<file path="config.mk">
export PLATFORM = ihp-sg13g2
export DESIGN_NAME = simon_round_ctrl
export DESIGN_NICKNAME = d
export VERILOG_FILES = /design/src/rtl/simon_round_ctrl.sv
export SDC_FILE = /design/constraint.sdc
export NUM_CORES = 1
export LEC_CHECK = 0
export ABC_AREA = 1
export BUFFER_PORTS_ARGS = -buffer_cell sg13g2_buf_2
export CAP_MARGIN = 20
export CELL_PAD_IN_SITES_DETAIL_PLACEMENT = 0
export CELL_PAD_IN_SITES_GLOBAL_PLACEMENT = 1
export CORE_MARGIN = 20
export CORE_UTILIZATION = 49
export DETAILED_ROUTE_END_ITERATION = 7
export PLACE_DENSITY_LB_ADDON = 0.1
export SLEW_MARGIN = 20
export SYNTH_ARGS = -nofsm -noshare
export SYNTH_HDL_FRONTEND = slang
export SYNTH_SLANG_ARGS = --single-unit
</file>
<file path="constraint.sdc">
create_clock -name clk -period 2.3 [get_ports clk]
set_input_delay 0.46 -clock clk [delete_from_list [all_inputs] [get_ports clk]]
set_output_delay 0.46 -clock clk [all_outputs]
set_load 0.005 [all_outputs]
</file>
<file path="src/rtl/simon_round_ctrl.sv">
// Simon-style round controller: shows a growing color sequence, then checks the player's presses.
// Optional player-input timeout is enabled by defining SIMON_TIMEOUT_EN.
module simon_round_ctrl #(
  parameter int unsigned SHOW_CYCLES    = 4,
  parameter int unsigned GAP_CYCLES     = 2,
  parameter int unsigned TIMEOUT_CYCLES = 16
) (
  input  logic        clk,
  input  logic        reset,
  input  logic        start,
  input  logic [15:0] pattern_in,
  input  logic        btn_valid,
  input  logic [1:0]  btn_color,
  output logic        led_on,
  output logic [1:0]  led_color,
  output logic        busy,
  output logic        win,
  output logic        lose,
  output logic [3:0]  round
);

  localparam int unsigned PAT_W    = 16;
  localparam int unsigned RND_W    = 4;
  localparam int unsigned MAX_RND  = 8;
  localparam int unsigned MAX_SG   = (SHOW_CYCLES > GAP_CYCLES) ? SHOW_CYCLES : GAP_CYCLES;
`ifdef SIMON_TIMEOUT_EN
  localparam int unsigned MAX_CNT  = (TIMEOUT_CYCLES > MAX_SG) ? TIMEOUT_CYCLES : MAX_SG;
`else
  // The timeout length deliberately contributes nothing to counter sizing here.
  localparam int unsigned MAX_CNT  = MAX_SG + 0 * TIMEOUT_CYCLES;
`endif
  localparam int unsigned CNT_W    = (MAX_CNT > 1) ? $clog2(MAX_CNT) : 1;

  localparam logic [CNT_W-1:0] SHOW_LAST = CNT_W'(SHOW_CYCLES - 1);
  localparam logic [CNT_W-1:0] GAP_LAST  = CNT_W'(GAP_CYCLES - 1);
`ifdef SIMON_TIMEOUT_EN
  localparam logic [CNT_W-1:0] TO_LAST   = CNT_W'(TIMEOUT_CYCLES - 1);
`endif
  localparam logic [RND_W-1:0] RND_LAST  = RND_W'(MAX_RND);

  typedef enum logic [2:0] {
    ST_IDLE,
    ST_SHOW_ON,
    ST_SHOW_GAP,
    ST_WAIT_IN,
    ST_WIN,
    ST_LOSE
  } state_e;

  state_e           state_q, state_d;
  logic [PAT_W-1:0] pattern_q, pattern_d;
  logic [PAT_W-1:0] work_q, work_d;
  logic [RND_W-1:0] index_q, index_d;
  logic [RND_W-1:0] round_q, round_d;
  logic [CNT_W-1:0] cnt_q, cnt_d;
  logic             led_on_q, led_on_d;
  logic [1:0]       led_color_q, led_color_d;
  logic             busy_q, busy_d;
  logic             win_q, win_d;
  logic             lose_q, lose_d;

  logic             last_step;

  assign last_step = ((index_q + RND_W'(1)) == round_q);

  // Next-state logic; outputs are derived from the next state so they line up with it.
  always_comb begin
    state_d   = state_q;
    pattern_d = pattern_q;
    work_d    = work_q;
    index_d   = index_q;
    round_d   = round_q;
    cnt_d     = cnt_q;

    case (state_q)
      ST_IDLE, ST_WIN, ST_LOSE: begin
        if (start) begin
          pattern_d = pattern_in;
          work_d    = pattern_in;
          round_d   = RND_W'(1);
          index_d   = '0;
          cnt_d     = '0;
          state_d   = ST_SHOW_ON;
        end
      end

      ST_SHOW_ON: begin
        if (cnt_q == SHOW_LAST) begin
          cnt_d   = '0;
          state_d = ST_SHOW_GAP;
        end else begin
          cnt_d = cnt_q + CNT_W'(1);
        end
      end

      ST_SHOW_GAP: begin
        if (cnt_q == GAP_LAST) begin
          cnt_d = '0;
          if (last_step) begin
            work_d  = pattern_q;
            index_d = '0;
            state_d = ST_WAIT_IN;
          end else begin
            work_d  = work_q >> 2;
            index_d = index_q + RND_W'(1);
            state_d = ST_SHOW_ON;
          end
        end else begin
          cnt_d = cnt_q + CNT_W'(1);
        end
      end

      ST_WAIT_IN: begin
        if (btn_valid) begin
          cnt_d = '0;
          if (btn_color == work_q[1:0]) begin
            if (!last_step) begin
              work_d  = work_q >> 2;
              index_d = index_q + RND_W'(1);
            end else if (round_q == RND_LAST) begin
              index_d = index_q + RND_W'(1);
              state_d = ST_WIN;
            end else begin
              round_d = round_q + RND_W'(1);
              work_d  = pattern_q;
              index_d = '0;
              state_d = ST_SHOW_ON;
            end
          end else begin
            state_d = ST_LOSE;
          end
        end
`ifdef SIMON_TIMEOUT_EN
        else if (cnt_q == TO_LAST) begin
          cnt_d   = '0;
          state_d = ST_LOSE;
        end else begin
          cnt_d = cnt_q + CNT_W'(1);
        end
`endif
      end

      default: begin
        cnt_d   = '0;
        state_d = ST_IDLE;
      end
    endcase

    led_on_d    = (state_d == ST_SHOW_ON);
    led_color_d = led_on_d ? work_d[1:0] : 2'b00;
    busy_d      = (state_d == ST_SHOW_ON) || (state_d == ST_SHOW_GAP) || (state_d == ST_WAIT_IN);
    win_d       = (state_d == ST_WIN);
    lose_d      = (state_d == ST_LOSE);
  end

  always_ff @(posedge clk) begin
    if (reset) begin
      state_q     <= ST_IDLE;
      pattern_q   <= '0;
      work_q      <= '0;
      index_q     <= '0;
      round_q     <= '0;
      cnt_q       <= '0;
      led_on_q    <= 1'b0;
      led_color_q <= 2'b00;
      busy_q      <= 1'b0;
      win_q       <= 1'b0;
      lose_q      <= 1'b0;
    end else begin
      state_q     <= state_d;
      pattern_q   <= pattern_d;
      work_q      <= work_d;
      index_q     <= index_d;
      round_q     <= round_d;
      cnt_q       <= cnt_d;
      led_on_q    <= led_on_d;
      led_color_q <= led_color_d;
      busy_q      <= busy_d;
      win_q       <= win_d;
      lose_q      <= lose_d;
    end
  end

  assign led_on    = led_on_q;
  assign led_color = led_color_q;
  assign busy      = busy_q;
  assign win       = win_q;
  assign lose      = lose_q;
  assign round     = round_q;

endmodule

</file>
==> metrics.md, run 1 <==
| Metric | Value |
|---|---|
| RePlAce Congestion | `0.4769` |
| Buffers on Ports | `31` |
| Crit-path slowest cell | `dfrbpq_1` |
| Unique masters post-synth | `27` |
| Status | `completed` |
| Post-CTS setup buffer count | `0` |
| TritonCTS buffer count | `9` |
| Synth warn | `1` |
| Max-Cap Viols | `0` |
| CTS tree | `built` |
| Minimum clock period | `1.744 ns` |
| Worst Path Required | `2.42 ns` |
| Area contributors post-synth | `dfrbpq_1 49%, nand2_1 15%, a21oi_1 6.4%` |
| Die Wd | `~140 microns` |
| Critical path capture point type | `flop` |
| Slew HR | `89.52%` |
| Hpwl dp | `between 7 and 8 mm` |
| Fill count | `a little under 600` |
| Wirelength, routed | `9.147 mm` |
| Max-slew violation count | `0` |
| RSZ-0062 raised after global routing | `false` |
| Die Ht | `approximately 140 microns` |
| Post-layout total power | `about 1.8 mW` |
| Worst Clk Skew | `about 0.0080 ns` |
| Final period util | `around three quarters` |
| R2R Setup Slk | `roughly 0.56 ns` |
| #FFs+latches synth | `51` |
| Critical path's largest stage delay | `0.27 ns` |
| Max Fclk | `between 500 and 600 MHz` |
| Yosys top cell by area | `dfrbpq_1` |
| Hold endpoint | `work_q[15]` |
| Startpoint types | `flop` |
| Routed vias/inst | `around 5.3` |
| Starting Density | `between 50% and 60%` |
| Most common cell after layout, fill and taps aside | `nand2_1` |
| Share of cells above drive strength 1 | `roughly 11%` |
| DR pass1 iterations | `4` |
| Worst VDD drop | `~0.0043 V` |
| Mapped Avg Cell Area | `around 14 sq um` |
| Die Area | `roughly 20000 sq um` |
| DR WL/cell | `19.34 microns` |
| Reg clk slew, reported paths | `approximately 0.05 ns` |
| GR Overflow Total | `0` |
| CP arrival | `~1.9 ns` |
| Post-CTS resize count | `0` |
| Largest net degree at the start of global routing | `9` |
| Cell-by-cell trace of the critical path | `nand3_1 -> nand3_1 -> nand2_1 -> nor2_2 -> nand2_2 -> buf_1 -> nor2_1 -> a21oi_2 -> buf_1 -> buf_1 -> o21ai_1 -> nor2_1` |
| HP Class | `flop to flop` |
| Yosys top cell area share | `48.66%` |
| Antenna violations before repair | `0` |
| Max Root-Sink Buffers | `2` |
| Vias in the first global route | `~2500` |
| Reg-to-Reg Start | `index_q[0]` |
| Hold path depth | `2` |
| Well Taps | `0` |
| Worst r2r dst | `work_q[8]` |
| Final hold vios | `0` |
| Later-pin clock latency in the skew report | `about 0.24 ns` |
| H-tree depth | `3` |
| CP Class | `flop to flop` |
| Lkg Pwr | `~270 nW` |
| Worst Hold Launch | `work_q[15]` |
| Pwr dens | `around 300 nW/um^2` |
| # rows | `26` |
| Clock sink count | `51` |
| Fin Setup TNS | `0 ns` |
| Mapped cell area | `about 5100 sq um` |
| Vias after detailed routing | `~2500` |
| Most frequent cells in the layout | `104 x nand2_1, 51 x dfrbpq_1, 51 x tiehi` |
| Sequential share of the synthesized area | `48.66%` |
| R2R depth | `12` |
| Antenna diodes | `0` |
| Synth-to-layout area growth | `15.51%` |
| DRC viols | `0` |
| Io pins | `32` |
| Post-Syn Instances | `about 370` |
| Slew at the pin closest to its max-slew limit | `roughly 0.26 ns` |
| GRT Util Overall | `6.628%` |
| Max-fanout violation count | `0` |
| Starting DRT DRC Count | `between 100 and 150` |
| Endpoints failing setup | `0` |
| Critical Path Most Common Cell | `buf_1` |
| Antenna-violating nets left | `0` |
| First-pass GRT wire length | `approximately 15 mm` |
| Crit-path max FO | `7` |
| Cts hold-fix bufs | `0` |
| Core box area | `~10000 sq um` |
| Post-layout net count | `roughly 490` |
| Root Driver | `buf_4` |
[sequential cells by signal, summed over array words and instances (netlist names)]
| signal | count |
|---|---|
| round | 4 |
| pattern_q | 16 |
| led_on | 1 |
| busy | 1 |
| lose | 1 |
| state_q | 3 |
| led_color | 2 |
| cnt_q | 2 |
| win | 1 |
| index_q | 4 |
| work_q | 16 |
[report_power, final]
group	switching (mW)	total, mW	internal [mW]
clock	0.192	0.343	0.151
sequential	0.0192	1.28	1.26
combinational	0.0995	0.154	0.0546
total	0.310	1.77	1.46
[worst max path at each step]
stage                      start          to  slack (ns)  cells past startpoint
detailed placement  btn_color[0]   work_q[6]        0.44                     11
floorplan                  start  work_q[10]        0.90                      8
global route          index_q[0]   work_q[8]        0.33                     12
finish                index_q[0]   work_q[8]        0.56                     12
global placement    btn_color[0]   work_q[4]        0.55                     11
CTS                   index_q[0]   work_q[8]        0.53                     12
[synth_stat cells, drive strengths merged]
master / number
a22oi: 13
nand3: 12
dfrbpq: 51
a221oi: 1
nor3: 7
nor2b: 3
nand2b: 4
inv: 39
buf: 15
xor2: 2
tiehi: 1
nand2: 108
nor2: 45
nand3b: 2
nand4: 3
a21oi: 38
o21ai: 22
xnor2: 4
and2: 3
[critical path, delay by kind of cell (launching register included)]
family	cells	cell delay, ns
buffers and inverters	3	0.39
AOI/OAI and AO/OA	2	0.24
DFF	1	0.27
and+or+nand+nor	7	0.73
[stage by stage]
step	cell area, sq um	utilization (%)	hold WS (ns)	worst slack, ns	std cells
5_1_grt	5931	59.31	0.3239	0.3298	473
4_1_cts	5931	59.31	0.3054	0.5317	473
6_report	5931	59.31	0.2999	0.5557	473
3_3_place_gp	5773	57.73	0.2896	0.5548	459
3_5_place_dp	5773	57.73	0.2908	0.4430	459
2_1_floorplan	5498	-	0.2791	0.8988	423
[per-layer routing]
metal   part of all wire (%)  vias up  global-route usage, %  routed length, microns
Metal5                     0        -                      0                       0
Metal4                   2.0        0                      0                     184
Metal3                    44       31                  10.53                    3989
Metal2                    54     1074                  16.73                    4973
Metal1                     -     1384                      -                       -
[final cells by class]
type | count | area [sq um] | share of cell area, %
clock buffer | 9 | 130.6 | 2.203
clock inverter | 5 | 27.22 | 0.4589
inverter | 39 | 219.5 | 3.701
multi-input combinational | 267 | 2259 | 38.09
sequential | 51 | 2498 | 42.12
tie | 51 | 370.1 | 6.240
timing repair buffer | 51 | 426.4 | 7.189
[kinds of logic (layout without fill, tap and decap cells)]
family,after synthesis,in the layout,synth area share (%)
AO/OA/AOI/OAI,74,74,13.84
buffers and inverters,54,104,7.209
XOR/XNOR,6,6,1.696
AND/OR/NAND/NOR,187,187,28.45
flip-flops,51,51,48.66
other,1,51,0.1414
No activity file was read; power rests on OpenSTA's default activity.
==> run 2, diff against run 1 <==
CORE_UTILIZATION = 46   (was 49)
clock period = 1.7 ns   (was 2.3 ns; I/O delays follow)
==> metrics.md, run 2 (same netlist as run 1, synthesis figures left out) <==
| Metric | Value |
|---|---|
| Status | `completed` |
| Worst VDD drop | `roughly 0.0070 V` |
| # rows | `27` |
| Fill count | `between 600 and 700` |
| Synth-to-layout area growth | `16.71%` |
| HP Class | `input pin to flop` |
| Die Area | `approximately 21000 sq um` |
| Antenna diodes | `0` |
| Lkg Pwr | `just over 300 nW` |
| Hold_ws | `between 0.2 and 0.3 ns` |
| Slew at the pin closest to its max-slew limit | `0.2134 ns` |
| Die Ht | `145.7 microns` |
| Final worst slack | `~0.18 ns` |
| DRC viols | `0` |
| Max-Cap Viols | `0` |
| Most frequent cells in the layout | `104 x nand2_1, 51 x tiehi, 50 x dfrbpq_1` |
| CTS tree | `built` |
| Most common cell after layout, fill and taps aside | `nand2_1` |
| Post-layout net count | `approximately 500` |
| Max-fanout violation count | `0` |
| Final period util | `roughly nine tenths` |
| Worst Path Required | `1.80 ns` |
| Vias in the first global route | `around 2600` |
| Post-layout total power | `2.408 mW` |
| Io pins | `32` |
| Biggest registers after layout | `pattern_q: 16 flops, work_q: 16 flops` |
| Largest net degree at the start of global routing | `9` |
| Max Fclk | `658.4 MHz` |
| Antenna-violating nets left | `0` |
| DR WL/cell | `between 15 and 20 microns` |
| Starting Density | `47.86%` |
| Final hold vios | `0` |
| Minimum clock period | `1.519 ns` |
| Final Util | `55.86%` |
| Critical path capture point type | `flop` |
| DR pass1 iterations | `4` |
| Max Root-Sink Buffers | `2` |
| Endpoints failing setup | `0` |
| Routed vias/inst | `5.220` |
| TritonCTS buffer count | `9` |
| Root Driver | `buf_4` |
| RePlAce Congestion | `approximately 0.48` |
| Max-slew violation count | `0` |
| Slew HR | `91.49%` |
| Share of cells above drive strength 1 | `around an eighth` |
| Clock sink count | `51` |
| CP Class | `flop to flop` |
| Later-pin clock latency in the skew report | `0.23 ns` |
| RSZ-0062 raised after global routing | `false` |
| Worst Clk Skew | `roughly 0.0069 ns` |
| GR Overflow Total | `0` |
| Post-CTS setup buffer count | `0` |
| Buffers on Ports | `31` |
| Wirelength, routed | `around 9 mm` |
| Startpoint types | `flop` |
| Pwr dens | `about 400 nW/um^2` |
| Die Wd | `145.7 microns` |
| GRT Util Overall | `between 6 and 7%` |
| Fin Setup TNS | `0 ns` |
| Core box area | `around 11000 sq um` |
| Reg clk slew, reported paths | `0.05 ns` |
| Antenna violations before repair | `0` |
| Vias after detailed routing | `about 2500` |
| CP arrival | `roughly 1.6 ns` |
| First-pass GRT wire length | `~15 mm` |
| Post-Place Setup Slack | `between 0.1 and 0.15 ns` |
| Starting DRT DRC Count | `93` |
| Hpwl dp | `roughly 7.2 mm` |
| Crit-path max FO | `7` |
| H-tree depth | `3` |
| Well Taps | `0` |
==> run 2: path summary, 6_finish.rpt <==
check | start | endpoint | slack [ns] | cells past startpoint
max | index_q[1] | led_color[0] | 0.18 | 10
min reg2reg | pattern_q[10] | pattern_q[10] | 0.31 | 2
min | reset | cnt_q[1] | 0.27 | 2
max reg2reg | index_q[1] | led_color[0] | 0.18 | 10
==> run 2: layout make-up <==
cell class                 instances  area [sq um]  area share [%]
inverter                          39         219.5           3.663
clock inverter                     5         27.22          0.4541
multi-input combinational        267          2263           37.75
tie                               51         370.1           6.176
timing repair buffer              56         482.6           8.053
sequential                        51          2500           41.72
clock buffer                       9         130.6           2.180
==> run 2: per-stage QoR <==
stage | cell area, sq um | cells
final | 5993 | 478
after global routing | 5993 | 478
after CTS | 5986 | 478
after detailed placement | 5828 | 464
after global placement | 5828 | 464
after floorplan | 5498 | 423
==> run 2: power breakdown <==
| part | internal, mW | switching, mW |
|---|---|---|
| clock | 0.204 | 0.264 |
| combinational | 0.0785 | 0.136 |
| sequential | 1.70 | 0.0258 |
| total | 1.98 | 0.425 |
==> run 2: layer usage <==
metal	wire [microns]	vias up	global-route usage, %
Metal5	0	-	0
Metal4	138	0	0
Metal1	-	1394	-
Metal2	5142	1074	15.82
Metal3	3881	27	9.407
==> run 2: timing repair <==
| item | CTS | global route |
|---|---|---|
| resized for setup | 0 | 3 |
| hold buffers | 0 | 0 |
| endpoints found under the setup margin | 0 | 6 |
==> run 2: critical path: stages, from the launching register on <==
cell and delay (ns):
dfrbpq_1 0.25, nand3_1 0.18, nand3_1 0.08, nand2_1 0.07, nor2_2 0.11, nand2_2 0.12
buf_1 0.13, buf_1 0.15, o21ai_1 0.11, a21oi_1 0.10, a21oi_1 0.08
==> run 3, diff against run 2 <==
CAP_MARGIN = 5   (was 20)
GPL_TIMING_DRIVEN = 0   (was unset)
==> metrics.md, run 3 (same netlist as run 1, synthesis figures left out) <==
| Metric | Value |
|---|---|
| R2R Setup Slk | `around 0.12 ns` |
| Core box area | `~11000 sq um` |
| Vias in the first global route | `approximately 2600` |
| Starting Density | `between 40% and 50%` |
| Minimum clock period | `1.579 ns` |
| Final worst slack | `between 0.1 and 0.15 ns` |
| Root Driver | `buf_4` |
| H-tree depth | `3` |
| # rows | `27` |
| Lkg Pwr | `302.3 nW` |
| Share of cells above drive strength 1 | `between 10% and 20%` |
| Worst Path Required | `between 1.5 and 2 ns` |
| Most common cell after layout, fill and taps aside | `nand2_1` |
| Post-layout total power | `around 2.4 mW` |
| Register area | `2498 sq um` |
| Synth-to-layout area growth | `19.33%` |
| Die Area | `21210 sq um` |
| Slew HR | `around 90%` |
| Worst r2r dst | `work_q[4]` |
| Endpoints failing setup | `0` |
| TritonCTS buffer count | `9` |
| Worst VDD drop | `around 0.0052 V` |
| Vias after detailed routing | `2527` |
| Antenna-violating nets left | `0` |
| Largest net degree at the start of global routing | `9` |
| Final period util | `between 90% and 100%` |
| Max-Cap Viols | `0` |
| Placement-stage cell area | `between 5000 and 6000 sq um` |
| Wirelength, routed | `about 10 mm` |
| Most frequent cells in the layout | `103 x nand2_1, 51 x dfrbpq_1, 51 x tiehi` |
| Pwr dens | `just under 400 nW/um^2` |
| CP Class | `flop to flop` |
| Reg-to-Reg Start | `state_q[1]` |
| RePlAce Congestion | `about 0.48` |
| Clock sink count | `a little over 50` |
| Routed wl Metal4 | `around 190 microns` |
| Critical path capture point type | `flop` |
| Placed insts | `roughly 470` |
| Biggest registers after layout | `pattern_q: 16 flops, work_q: 16 flops` |
| DR pass1 iterations | `4` |
| Crit path launch | `state_q[1]` |
| Area occupied by multi-input gates | `about 2300 sq um` |
| CTS tree | `built` |
| Metal3 WL | `roughly 3.8 mm` |
| Final hold vios | `0` |
| Fill count | `approximately 640` |
| Final Util | `a little under three fifths` |
| Post-layout net count | `slightly above 500` |
| DR WL/cell | `between 15 and 20 microns` |
| Antenna violations before repair | `0` |
| Die Wd | `about 150 microns` |
| Startpoint types | `flop` |
| Worst Clk Skew | `just under 0.006 ns` |
| CP arrival | `between 1.5 and 2 ns` |
| Buffers on Ports | `30` |
| Status | `completed` |
| R2R depth | `12` |
| Routed vias/inst | `about 5.2` |
| Reg clk slew, reported paths | `~0.050 ns` |
| Slew at the pin closest to its max-slew limit | `between 0.2 and 0.25 ns` |
| HP Class | `input pin to flop` |
| GRT Util Overall | `6.472%` |
| Post-Place Setup Slack | `-0.1878 ns` |
| Hpwl dp | `between 7 and 8 mm` |
| Metal2 Wirelength | `roughly 5.7 mm` |
| Starting DRT DRC Count | `between 80 and 90` |
| Max Fclk | `approximately 630 MHz` |
| Later-pin clock latency in the skew report | `about 0.24 ns` |
| GR Overflow Total | `0` |
| Finished Layout Cells | `a little under 500` |
| Crit-path max FO | `8` |
| DRC viols | `0` |
| Max-slew violation count | `0` |
| Critical Path End | `work_q[4]` |
| Well Taps | `0` |
| First-pass GRT wire length | `around 16 mm` |
| Antenna diodes | `0` |
| Max-fanout violation count | `0` |
| Fin area | `around 6100 sq um` |
| Io pins | `32` |
| Max Root-Sink Buffers | `2` |
| Die Ht | `approximately 150 microns` |
## run 3: stage by stage
step                      setup TNS (ns)  hold WS [ns]
after floorplan                        0        0.2791
after global placement           -0.1434        0.2914
after detailed placement          -2.114        0.2927
after CTS                              0        0.2789
after global routing           -0.005721        0.2666
final                                  0        0.2884
## run 3: layout make-up
type	count	area share (%)
Clock buffer	9	2.132
Tie cell	51	6.041
Multi-Input combinational cell	267	36.99
Buffer	15	2.458
Clock inverter	5	0.4442
Inverter	39	3.642
Timing Repair Buffer	51	7.521
Sequential cell	51	40.78
## run 3: layer usage
layer / track usage, % / share of wire, %
Metal2: 17.79 / 59
Metal3: 9.177 / 39
Metal4: 0 / 1.9
Metal5: 0 / 0.22
## run 3: worst min-delay path by stage
| stage | start | endpoint | depth (start not counted) |
|---|---|---|---|
| detailed placement | work_q[15] | work_q[15] | 2 |
| global placement | work_q[15] | work_q[15] | 2 |
| floorplan | work_q[15] | work_q[15] | 2 |
| finish | pattern_in[15] | pattern_q[15] | 3 |
| global route | pattern_in[14] | pattern_q[14] | 3 |
| CTS | pattern_in[15] | pattern_q[15] | 3 |
## run 3: power by group
group          switching, mW  internal [mW]
registers             0.0246           1.70
clock network          0.277          0.204
logic                  0.143         0.0875
## run 3: critical path: stages (launching register included)
cell      delay, ns
dfrbpq_1       0.23
inv_2          0.06
nor2_2         0.10
nand2_2        0.12
nor2_1         0.13
nand2_1        0.11
o21ai_1        0.14
buf_1          0.15
buf_2          0.15
nand2_1        0.08
a22oi_1        0.10
nor2_1         0.05
nor2_1         0.04
## run 3: what timing repair did
| item | 4_1_cts | 5_1_grt |
|---|---|---|
| resized for setup | 4 | 9 |
| setup endpoints to repair | 16 | 22 |
| hold buffers | 0 | 0 |
| pin swaps | 1 | 3 |
| setup buffers | 1 | 7 |
